$ cat src/rtl/ct2_timer_ctrl.sv
// Sequencing controller for a chain of CT2 4-bit counter stages forming one
// programmable interval timer with one-shot / periodic modes and optional gating.
module ct2_timer_ctrl #(
   parameter int STAGES = 4
) (
   input  logic                  C,
   input  logic                  notR,
   input  logic                  WR,
   input  logic [1:0]            A,
   input  logic [7:0]            DI,
   input  logic                  GATE,
   input  logic [4*STAGES-1:0]   Q,
   output logic [4*STAGES-1:0]   D,
   output logic                  LOAD,
   output logic                  CLR,
   output logic [STAGES-1:0]     E,
   output logic                  TC,
   output logic                  OUT,
   output logic                  BUSY
);
   localparam int N = 4 * STAGES;

   typedef enum logic [2:0] {
      S_CLEAR,
      S_IDLE,
      S_LOAD,
      S_RUN,
      S_DONE
   } state_e;

   state_e       state_q, state_d;
   logic [N-1:0] reload_q, reload_d;
   logic         mode_q, mode_d;
   logic         gate_en_q, gate_en_d;
   logic         tc_q, tc_d;
   logic         out_q, out_d;
   logic [15:0]  reload_ext;
   logic         wr_ctrl, start, stop, cen, term, carry;

   assign wr_ctrl = WR && (A == 2'd2);
   assign start   = wr_ctrl && DI[0];
   assign stop    = wr_ctrl && DI[3];
   assign cen     = ~gate_en_q | GATE;
   assign term    = (state_q == S_RUN) && (&Q) && cen;

   // Reload is kept as a 16-bit image so the high-byte write can drop bits above N-1.
   always_comb begin
      reload_ext = 16'(reload_q);
      if (WR && (A == 2'd0)) reload_ext[7:0]  = DI;
      if (WR && (A == 2'd1)) reload_ext[15:8] = DI;
      reload_d  = reload_ext[N-1:0];
      mode_d    = wr_ctrl ? DI[1] : mode_q;
      gate_en_d = wr_ctrl ? DI[2] : gate_en_q;
   end

   // NOTE: every output of this block gets a default first, so no path leaves one unassigned and no latch is inferred.
   always_comb begin
      state_d = state_q;
      CLR     = 1'b0;
      LOAD    = 1'b0;
      E       = '0;
      carry   = 1'b1;
      case (state_q)
         S_CLEAR: begin
            CLR     = 1'b1;
            E       = '1;
            state_d = S_IDLE;
         end
         S_IDLE: if (start) state_d = S_LOAD;
         S_LOAD: begin
            LOAD    = 1'b1;
            E       = '1;
            state_d = S_RUN;
         end
         S_RUN: begin
            // Ripple carry is taken from Q so every stage sees it on the same edge.
            for (int i = 0; i < STAGES; i++) begin
               E[i]  = cen & carry;
               carry = carry & (&Q[4*i +: 4]);
            end
            if (term) begin
               if (mode_q) begin
                  LOAD = 1'b1;
                  E    = '1;
               end else begin
                  state_d = S_DONE;
               end
            end
            if (start) state_d = S_LOAD;
         end
         S_DONE: if (start) state_d = S_LOAD;
         default: state_d = S_CLEAR;
      endcase
      if (stop) state_d = S_CLEAR;
   end

   always_comb begin
      tc_d = term && (state_d != S_CLEAR);
      if (state_d == S_CLEAR)  out_d = 1'b0;
      else if (!mode_q)        out_d = (state_d == S_DONE);
      else                     out_d = out_q ^ term;
   end

   // NOTE: state registers use non-blocking assignments so all of them update together at the edge.
   always_ff @(posedge C or posedge notR) begin
      if (notR) begin
         state_q   <= S_CLEAR;
         reload_q  <= '0;
         mode_q    <= 1'b0;
         gate_en_q <= 1'b0;
         tc_q      <= 1'b0;
         out_q     <= 1'b0;
      end else begin
         state_q   <= state_d;
         reload_q  <= reload_d;
         mode_q    <= mode_d;
         gate_en_q <= gate_en_d;
         tc_q      <= tc_d;
         out_q     <= out_d;
      end
   end

   assign D    = reload_q;
   assign TC   = tc_q;
   assign OUT  = out_q;
   assign BUSY = (state_q == S_LOAD) || (state_q == S_RUN);

endmodule

$ cat config.mk
export PLATFORM = asap7
export DESIGN_NAME = ct2_timer_ctrl
export DESIGN_NICKNAME = d
export VERILOG_FILES = /design/src/rtl/ct2_timer_ctrl.sv
export SDC_FILE = /design/constraint.sdc
export NUM_CORES = 1
export LEC_CHECK = 0
export ABC_AREA = 1
export BUFFER_PORTS_ARGS = -buffer_cell BUFx4_ASAP7_75t_R
export CAP_MARGIN = 0
export CORE_MARGIN = 3
export CORE_UTILIZATION = 45
export CORNER = BC
export CTS_CLUSTER_DIAMETER = 40
export DETAILED_ROUTE_END_ITERATION = 10
export PLACE_DENSITY = 0.87
export SYNTH_ARGS = -nofsm -noshare
export SYNTH_HDL_FRONTEND = slang
export SYNTH_SLANG_ARGS = --single-unit
$ cat constraint.sdc
# times in ps, capacitances in fF
create_clock -name C -period 160 [get_ports C]
set_input_delay 16 -clock C [delete_from_list [all_inputs] [get_ports C]]
set_output_delay 16 -clock C [all_outputs]
set_load 2 [all_outputs]
# After elaboration in Yosys (flattened, before gate mapping)
# Cells that the tools add are included.
[op_classes]
n_eq_ne = 7
muxes = 15
bitwise = 8
n_reduce_logical = 19
[ops]
columns = ["operator", "n"]
rows = [
  ["16-bit AND reduction", 1],
  ["3-bit two-way mux", 5],
  ["3-bit one-hot mux with 4 select lines", 1],
  ["4-bit AND reduction", 3],
  ["1-bit logical AND", 8],
  ["4-bit two-way mux", 2],
  ["4-bit one-hot mux with 2 select lines", 1],
  ["3-bit by 2-bit == test with 1-bit output (second input constant)", 2],
  ["3-bit == test (second input constant)", 2],
  ["3-bit logical NOT", 2],
  ["1-bit AND", 5],
  ["1-bit two-way mux", 5],
  ["2-bit OR reduction", 2],
  ["3-bit by 1-bit == test with 1-bit output (second input constant)", 1],
  ["3-bit nonzero test", 1],
  ["2-bit by 1-bit == test with 1-bit output (second input constant)", 1],
  ["2-bit == test (second input constant)", 1],
  ["2-bit logical NOT", 1],
  ["1-bit one-hot mux with 2 select lines", 1],
  ["1-bit logical OR", 1],
  ["1-bit inverter", 1],
  ["1-bit bitwise OR", 1],
  ["1-bit bitwise XOR", 1],
]
[word_totals]
register_bits = 23
inputBits = 30
wordCells = 56

# Depth between registers and ports, before layout
# Gate-level depths: netlist (run 1).
[depth]
depth_word = 10
mapped_depth = 8

# Worst setup path after synthesis (run 1)
# OpenSTA, ideal clock, no wires.
[synth_timing]
path_type = "flip-flop to flip-flop"
startpoint = "register state_q[1]"
endpoint = "register out_q, in the netlist OUT"
t_arrival_ps = 147.4
required_ps = 145.2
path_slack_ps = -2.2
path_stages_with_launch = 7
path_buffers = 0
cell_sequence = "DFFASRHQNx1 -> INVx1 -> OA21x2 -> AO21x2 -> NOR2x1 -> AOI21x1 -> NOR2x2"
[synth_via]
elab_chain_cells = 10
word_cells_on_any_way = 19
cone_classes = "eq/ne: 5; mux: 8; bitwise: 1; reduce/logical: 5"
[synth_rtl]
columns = ["item", "line_no", "source"]
rows = [
  ["from (decl)", "31", "state_e state_q, state_d;"],
  ["from (signal assigned)", "114", "state_q <= state_d;"],
  ["3-bit by 2-bit == test with 1-bit output", "44, 63", ""],
  ["1-bit logical AND (2 in a row)", "44", "assign term = (state_q == S_RUN) && (&Q) && cen;"],
  ["3-bit two-way mux", "81", "if (term) begin"],
  ["3-bit two-way mux", "89", "if (start) state_d = S_LOAD;"],
  ["3-bit one-hot mux with 4 select lines", "63", "case (state_q)"],
  ["3-bit two-way mux", "94", "if (stop) state_d = S_CLEAR;"],
  ["3-bit == test", "100", "else if (!mode_q) out_d = (state_d == S_DONE);"],
  ["1-bit two-way mux", "100", ""],
  ["1-bit two-way mux (*)", "99", "if (state_d == S_CLEAR) out_d = 1'b0;"],
  ["net out_d", "36", "logic out_q, out_d;"],
  ["to (signal assigned)", "119", "out_q <= out_d;"],
  ["to (decl)", "36", ""],
]
# Mark *: on every way through the listed nets, which the timed path passes. The rest lies on a longest branch.
# A chain may end at the register's enable or synchronous reset.

# Final worst setup path (run 1)
[layout_timing]
startpoint = "register state_q[2]"
endpoint = "output port LOAD"
[layout_via]
elab_chain_cells = 5
word_cells_on_any_way = 6
cone_classes = "eq/ne: 2; mux: 2; reduce/logical: 2"
[layout_rtl]
columns = ["item", "line_no", "source"]
rows = [
  ["3-bit by 2-bit == test with 1-bit output", "44, 63", ""],
  ["1-bit logical AND (2 in a row)", "44", ""],
  ["1-bit two-way mux", "81", ""],
  ["1-bit one-hot mux with 2 select lines (*)", "63", ""],
  ["to (decl)", "14", "output logic LOAD,"],
]
# Every way passes the cells marked *; elsewhere a longest branch is shown, timed or not.

==> metrics.yaml, run 1 <==
status:
  status: "finished with violations"
  violations: "hold timing, setup timing"
finish:
  fin_util: 0.762
  fin_cells: 299
  seq_area_um2: 8.72
  multi_input_area_um2: 9.11
  stdcell_area_um2: 30.6
  synthToLayoutAreaGrowth_pct: 58.4
  nFillCells: 212
  diodes: 0
  drive_gt1_frac: 0.451
  layout.nets: 284
clock_tree:
  cts-htree-levels: 1
  cts_buffers: 3
  cts-root-buf: "BUFx2"
  cts_buffer_depth: 2
  clock-sinks: 23
  clk_latency_ps: 36
  clkTransAtPathRegs_ps: 28
  cts_tree: "done"
global_route:
  grt_usage: 0.0396
  grt_pass1_wl_um: 800
  overflow: 0
  grt_start_max_net_pins: 24
  grt_pass1_vias: 1613
timing:
  finClkSkew_ps: 3.20
  slew_violations: 0
  timing.fmax_ghz: 5.22
  setup_violations: 11
  max_slew_margin: 0.834
  rsz0062_at_grt: "true"
  setup_ws_ps: -31.6
  timing.final.crit_share: 1.20
  hold_slack_ps: -0.277
  tns_ps: -212
  min_period_ps: 192
  worstMarginPinSlew_ps: 53.1
  final_hold_viol_count: 2
logic_synthesis:
  yosysTopAreaCell: "DFFASRHQNx1"
  async_flop_share: 1.00
  ys_seq_elements: 23
  synth_flop_cell: "DFFASRHQNx1"
  avgSynthCellArea_um2: 0.133
  yosysTopAreaCellShare: 0.451
  yosys-top-cells-count: "INVx1, NOR2x1, DFFASRHQNx1, AO21x1, NAND2x1"
  ys_types: 24
  synth_area_um2: 19.3
  yosysWarnings: 1
  synth_seq_area_share: 0.451
  ys_top_cells_by_area: "DFFASRHQNx1, NOR2x1, AO21x1"
  syn_inst: 145
setup_path:
  r2r-start: "state_q[2]"
  required_ps: 144
  critical_path_depth: 6
  cp.arrival_ps: 176
  rr_worst_depth: 8
  crit_buf_inv: 2
  startpoint: "state_q[2]"
  cpPeakStageDelay_ps: 57
  crit_type: "reg -> out"
  cp_top_family: "flip-flops"
  cp-end-kind: "primary output"
  crit_slowest_cell: "DFFASRHQNx1"
  critPathMaxFanout: 3
  r2r-end: "state_q[1]"
  cp_cell_sequence: "INVx4, NOR3x2, NAND2x2, NOR2x2, AO32x1, BUFx4f"
  setup.worst_path.start_class: "flip-flop"
  r2r_setup_slack_ps: -12
place:
  dp_slack_ps: -2.53
  place_area_um2: 27.9
  place_inst: 275
  io_buffers: 54
  hpwlAfterDp_um: 430
  gpl.final_weighted_congestion: 0.484
floorplan:
  chipHeight_um: 12.6
  rows: 23
  die_x_um: 12.6
  initial_core_util: 0.481
  core_um2: 40.2
  ios: 55
  dieArea_um2: 158
drt:
  via_count: 1580
  drc: 0
  drt_iter0_markers: 22
  via_per_inst: 5.28
  postRouteAntennaNets: 0
  wire_per_inst_um: 1.70
  first_pass_iters: 3
  routed_wirelength_um: 508
min_path:
  hold_class: "in -> async"
power_and_ir_drop:
  finalPower_mw: 0.652
  powerDensity_nw_per_um2: 21300
  power_leakage_nw: 17.7
  ir_drop_mv: 6.22
flow_run:
  drv_cap: 0
==> where the power goes <==
group | switching [mW] | internal, mW
Sequential | 0.0253 | 0.216
Combinational | 0.120 | 0.157
Clock | 0.0665 | 0.0680
Total | 0.211 | 0.441
==> repair_timing <==
action	CTS	global route
cloned	0	0
hold buffers	8	0
pin swaps	6	12
setup endpoints to repair	9	12
endpoints found under the hold margin	18	0
setup buffers	9	6
resized for setup	13	4
==> routing by layer <==
| metal | vias to the layer above | track usage | part of all wire | wire, µm |
|---|---|---|---|---|
| M1 | 636 | - | - | - |
| M5 | 0 | 0.0332 | 0.14 | 69 |
| M4 | 58 | 0.0226 | 0.13 | 64 |
| M7 | - | 0 | 0 | 0 |
| M2 | 779 | 0.0568 | 0.25 | 126 |
| M6 | 0 | 0 | 0 | 0 |
| M3 | 107 | 0.0824 | 0.49 | 248 |
==> state kept, by name (all words and copies together) (netlist names) <==
name       cells
state_q        3
TC             1
D             16
gate_en_q      1
OUT            1
mode_q         1
==> worst max-delay path by stage <==
stage                 to  slack, ps
finish              LOAD        -32
global route        E[3]        -38
CTS                 LOAD        -34
detailed placement  LOAD         -3
global placement    LOAD       -0.7
floorplan            OUT       -0.2
==> placed cells by master (no fill, tap or decap), drive strengths merged, types with 3 or more instances in the layout <==
| cell type | instances |
|---|---|
| BUF | 90 |
| NAND2 | 13 |
| NOR2 | 30 |
| OAI21 | 5 |
| AND3 | 5 |
| AO21 | 21 |
| INV | 30 |
| DFFASRHQN | 23 |
| AND2 | 3 |
| TIEHI | 23 |
==> cell families (layout without fill, tap and decap cells) <==
group / count (synthesis) / after routing / synth area share
AOI/OAI and AO/OA: 33 / 33 / 0.168
buffers and inverters: 34 / 120 / 0.0942
other: 1 / 23 / 0.00226
DFF: 23 / 23 / 0.451
and+or+nand+nor: 54 / 54 / 0.285
==> layout make-up <==
type                       instances  area share
tap                               46      0.0438
inverter                          30      0.0485
multi-input combinational         87       0.297
clock buffer                       4      0.0147
sequential                        23       0.284
timing repair buffer              86       0.278
tie                               23      0.0328
==> tightest hold or removal path: stages <==
cell   delay [ps]
BUFx4          15
INVx1           5
BUFx3          26
No activity file was read; power rests on OpenSTA's default activity.
==> run 2: changes to the inputs <==
--- a/config.mk
+++ b/config.mk
@@ -8,8 +8,10 @@
 export ABC_AREA = 1
 export BUFFER_PORTS_ARGS = -buffer_cell BUFx4_ASAP7_75t_R
 export CAP_MARGIN = 0
+export CELL_PAD_IN_SITES_DETAIL_PLACEMENT = 2
+export CELL_PAD_IN_SITES_GLOBAL_PLACEMENT = 2
 export CORE_MARGIN = 3
-export CORE_UTILIZATION = 45
+export CORE_UTILIZATION = 28
 export CORNER = BC
 export CTS_CLUSTER_DIAMETER = 40
 export DETAILED_ROUTE_END_ITERATION = 10
==> metrics.yaml, run 2 (synthesis gave the netlist of run 1 again) <==
status:
  status: "finished with violations"
  violations: "setup timing"
timing:
  max_slew_margin: 0.824
  timing.final.crit_share: 1.23
  hold_slack_ps: 7.08
  worstMarginPinSlew_ps: 56.2
  rsz0062_at_grt: "true"
  slew_violations: 0
  final_hold_viol_count: 0
  timing.fmax_ghz: 5.09
  finClkSkew_ps: 3.41
  setup_violations: 12
  min_period_ps: 197
  setup_ws_ps: -36.5
setup_path:
  r2r_setup_slack_ps: -13
  cp_cell_sequence: "BUFx3, NOR2x2, AO21x1, OA21x2, BUFx6f"
  crit_slowest_cell: "DFFASRHQNx1"
  cp.arrival_ps: 181
  r2r-end: "OUT"
  crit_buf_inv: 2
  r2r-start: "state_q[1]"
  rr_worst_depth: 7
  critPathMaxFanout: 4
  required_ps: 144
  cp-end-kind: "primary output"
  crit_type: "reg -> out"
  cpPeakStageDelay_ps: 60
  setup.worst_path.start_class: "flip-flop"
  cp_top_family: "flip-flops"
finish:
  stdcell_area_um2: 30.7
  fin_util: 0.475
  diodes: 0
  drive_gt1_frac: 0.447
  layout.nets: 284
  layout_commonest_cell: "BUFx4"
  synthToLayoutAreaGrowth_pct: 58.9
  seq_area_um2: 8.72
  largest_reg_flops: 16
  nFillCells: 432
  multi_input_area_um2: 9.05
  final_cell_mix: "BUFx4, INVx1, NOR2x1, DFFASRHQNx1, TIEHIx1"
clock_tree:
  cts_buffers: 3
  cts_buffer_depth: 2
  clkTransAtPathRegs_ps: 28
  cts-htree-levels: 1
  cts-root-buf: "BUFx2"
  clock-sinks: 23
  cts_tree: "done"
  clk_latency_ps: 36
power_and_ir_drop:
  power_leakage_nw: 17.2
  finalPower_mw: 0.629
  pwr-share-seq: 0.389
  ir_drop_mv: 3.68
  pwr-share-comb: 0.454
  powerDensity_nw_per_um2: 20500
  p_int_mw: 0.411
  p_sw_frac: 0.347
  p_switching_mw: 0.218
  p_clk_frac: 0.157
drt:
  drt_iter0_markers: 20
  routed_wirelength_um: 639
  via_per_inst: 5.21
  dr_wl_m4_um: 54
  via_count: 1621
  m2_length_um: 181
  wire_per_inst_um: 2.05
  postRouteAntennaNets: 0
  drc: 0
  wl_m3_um: 332
  first_pass_iters: 2
place:
  place_area_um2: 28.3
  hpwlAfterDp_um: 497
  gpl.final_weighted_congestion: 0.501
  io_buffers: 54
floorplan:
  ios: 55
  chipHeight_um: 14.3
  initial_core_util: 0.299
  core_um2: 64.7
  dieArea_um2: 205
  die_x_um: 14.3
  rows: 29
global_route:
  overflow: 0
  grt_pass1_vias: 1701
  grt_start_max_net_pins: 24
  grt_usage: 0.0358
  grt_pass1_wl_um: 928
flow_run:
  drv_cap: 0
min_path:
  hold_path_startpoint: "DI[5]"
  min_path_cells: 3
  hold_class: "in -> reg"
  whs_endpoint: "D[5]"
[run 2: repair_timing]
action / CTS / global route
pin swaps: 12 / 11
hold buffers: 8 / 1
resized for setup: 8 / 8
hold endpoints to repair: 18 / 1
setup endpoints to repair: 8 / 12
setup buffers: 7 / 5
[run 2: final cells by class]
type | instances | area share
inverters | 30 | 0.0484
flip-flops and latches | 23 | 0.284
multi-input cells | 87 | 0.294
clock buffers | 4 | 0.00948
repair buffers | 86 | 0.276
well taps | 58 | 0.0550
tie cells | 23 | 0.0327
[run 2: worst reg2reg max path, stage delays in order, from the launching register on]
cell,delay [ps]
DFFASRHQNx1,59
BUFx3,21
INVx2,5
OA21x2,17
AO21x2,24
NOR2x2,13
AOI21x1,13
NOR2x2,8
[run 2: how the worst max path moves through the flow]
stage                    start   end  slack, ps  cells after the start
finish              state_q[1]  E[3]        -37                      5
global route        state_q[2]  LOAD        -42                      6
CTS                 state_q[2]  LOAD        -37                      6
detailed placement  state_q[0]  LOAD         -3                      5
global placement    state_q[0]  LOAD       -0.9                      5
floorplan           state_q[2]   OUT       -0.2                      8
[run 2: per-stage QoR]
step                      setup slack, ps  cells  setup TNS [ps]
after detailed placement            -2.70    287           -4.10
after global routing                -42.3    311            -274
final                               -36.5    311            -214
after floorplan                    -0.189    167          -0.189
after global placement             -0.854    287          -0.854
after CTS                           -37.0    306            -197
[run 2: power by group through the flow]
stage,logic [mW],registers [mW],clock network (mW)
final,0.285,0.245,0.0987
after global routing,0.301,0.247,0.107
after CTS,0.279,0.245,0.102
after detailed placement,0.258,0.251,0
after global placement,0.254,0.250,0
after floorplan,0.137,0.249,0
[run 2: layer usage]
metal  vias to the layer above  track usage  share of wire
M2                         862       0.0548           0.28
M1                         636            -              -
M5                           0       0.0237           0.11
M3                          75       0.0797           0.52
M7                           -            0              0
M4                          48       0.0159          0.085
M6                           0            0              0
==> run 3: changes to the inputs <==
--- a/config.mk
+++ b/config.mk
@@ -11,11 +11,11 @@
 export CELL_PAD_IN_SITES_DETAIL_PLACEMENT = 2
 export CELL_PAD_IN_SITES_GLOBAL_PLACEMENT = 2
 export CORE_MARGIN = 3
-export CORE_UTILIZATION = 28
+export CORE_UTILIZATION = 31
 export CORNER = BC
 export CTS_CLUSTER_DIAMETER = 40
 export DETAILED_ROUTE_END_ITERATION = 10
-export PLACE_DENSITY = 0.87
+export PLACE_DENSITY = 0.91
 export SYNTH_ARGS = -nofsm -noshare
 export SYNTH_HDL_FRONTEND = slang
 export SYNTH_SLANG_ARGS = --single-unit
==> constraint.sdc (replaced) <==
# times in ps, capacitances in fF
create_clock -name C -period 190 [get_ports C]
set_input_delay 19 -clock C [delete_from_list [all_inputs] [get_ports C]]
set_output_delay 19 -clock C [all_outputs]
set_load 2 [all_outputs]
==> metrics.yaml, run 3 (synthesis gave the netlist of run 1 again) <==
timing:
  final_hold_viol_count: 0
  worstMarginPinSlew_ps: 144
  max_slew_margin: 0.551
  setup_ws_ps: -7.07
  min_period_ps: 197
  finClkSkew_ps: 1.41
  timing.fmax_ghz: 5.07
  slew_violations: 0
  timing.final.crit_share: 1.04
  setup_violations: 3
  rsz0062_at_grt: "true"
setup_path:
  cpPeakStageDelay_ps: 55
  cp.arrival_ps: 178
  crit_buf_inv: 2
  cp_cell_sequence: "INVx4, NOR3x2, NAND2x2, NOR2x2, AO32x1, BUFx4f"
  critPathMaxFanout: 2
  cp_top_family: "flip-flops"
  cp-end-kind: "primary output"
  required_ps: 171
  setup.worst_path.start_class: "flip-flop"
  crit_type: "reg -> out"
  crit_slowest_cell: "DFFASRHQNx1"
drt:
  dr_wl_m4_um: 52
  drt_iter0_markers: 31
  routed_wirelength_um: 657
  wire_per_inst_um: 2.15
  first_pass_iters: 4
  via_count: 1636
  wl_m3_um: 343
  via_per_inst: 5.35
  m2_length_um: 198
  drc: 0
  postRouteAntennaNets: 0
floorplan:
  chipHeight_um: 13.9
  ios: 55
  dieArea_um2: 193
  core_um2: 59.2
  die_x_um: 13.9
  initial_core_util: 0.327
  rows: 28
finish:
  multi_input_area_um2: 9.05
  largest_reg_flops: 16
  seq_area_um2: 8.72
  nFillCells: 433
  final_cell_mix: "BUFx4, INVx1, NOR2x1, DFFASRHQNx1, TIEHIx1"
  drive_gt1_frac: 0.444
  fin_util: 0.514
  diodes: 0
  layout_commonest_cell: "BUFx4"
  synthToLayoutAreaGrowth_pct: 57.1
  layout.nets: 281
power_and_ir_drop:
  p_switching_mw: 0.184
  p_clk_frac: 0.164
  finalPower_mw: 0.523
  pwr-share-seq: 0.396
  powerDensity_nw_per_um2: 17200
  ir_drop_mv: 3.64
  p_int_mw: 0.338
  power_leakage_nw: 17.0
  pwr-share-comb: 0.441
  p_sw_frac: 0.353
min_path:
  hold_class: "in -> reg"
clock_tree:
  cts-root-buf: "BUFx2"
  clkTransAtPathRegs_ps: 30
  clk_latency_ps: 37
  cts_tree: "done"
  cts-htree-levels: 1
  cts_buffers: 3
  clock-sinks: 23
  cts_buffer_depth: 2
flow_run:
  drv_cap: 0
global_route:
  grt_start_max_net_pins: 24
  grt_usage: 0.0415
  overflow: 0
  grt_pass1_vias: 1763
  grt_pass1_wl_mm: 1.01
place:
  gpl.final_weighted_congestion: 0.501
  hpwlAfterDp_um: 493
  io_buffers: 54
status:
  status: "finished with violations"
  violations: "setup timing"
==> run 3: cell types whose count changed in the layout (fill, tap and decap cells not counted), sizes merged <==
cell	before	now
BUF	90	87
==> run 3: tightest hold or removal path, cell delays in order <==
cell	delay (ps)
BUFx2	10
BUFx4	18
AO21x1	15
==> run 3: layout make-up <==
type                       count  area share
multi-input combinational     87       0.298
clock buffer                   4     0.00959
tie                           23      0.0331
inverter                      30      0.0494
tap                           56      0.0537
sequential                    23       0.287
timing repair buffer          83       0.270
==> run 3: worst paths after layout <==
kind | to | depth (start not counted) | startpoint | slack (ps)
worst max-delay path | LOAD | 6 | state_q[2] | -7
worst min-delay path | mode_q | 3 | DI[1] | 10
worst max register to register | OUT | 8 | state_q[1] | 8
worst min register to register | D[5] | 2 | D[5] | 54
max in group asynchronous | D[13] | 2 | notR | 147
min in group asynchronous | D[0] | 2 | notR | 17
==> run 3: per-stage QoR <==
| stage | hold WS, ps | setup slack, ps | setup TNS, ps | cell area, µm² | cells |
|---|---|---|---|---|---|
| after detailed placement | 40.2 | 17.9 | 0 | 27.4 | 276 |
| after CTS | 10.1 | -7.69 | -9.25 | 29.8 | 301 |
| after floorplan | 21.9 | 27.8 | 0 | 20.3 | 167 |
| after global placement | 40.2 | 22.2 | 0 | 27.4 | 276 |
| final | 9.87 | -7.07 | -13.2 | 30.4 | 306 |
| after global routing | 8.66 | -16.2 | -45.8 | 30.4 | 306 |
==> run 3: repair_timing <==
| action | CTS | global route |
|---|---|---|
| setup buffers | 13 | 6 |
| hold endpoints to repair | 17 | 0 |
| pin swaps | 5 | 7 |
| gates resized for setup | 11 | 5 |
| endpoints found under the setup margin | 5 | 8 |
| hold buffers | 8 | 0 |
==> run 3: power groups by stage <==
| stage | Sequential (mW) | Combinational, mW | Clock (mW) |
|---|---|---|---|
| floorplan | 0.210 | 0.115 | 0 |
| global placement | 0.213 | 0.203 | 0 |
| detailed placement | 0.214 | 0.206 | 0 |
| CTS | 0.207 | 0.230 | 0.0852 |
| global route | 0.209 | 0.243 | 0.0917 |
| finish | 0.207 | 0.230 | 0.0855 |
==> run 3: routing by layer <==
| layer | global-route usage | up-vias | part of all wire |
|---|---|---|---|
| M1 | - | 630 | - |
| M2 | 0.0672 | 870 | 0.30 |
| M3 | 0.0925 | 88 | 0.52 |
| M4 | 0.0160 | 48 | 0.079 |
| M5 | 0.0258 | 0 | 0.096 |
| M6 | 0 | 0 | 0 |
| M7 | 0 | - | 0 |
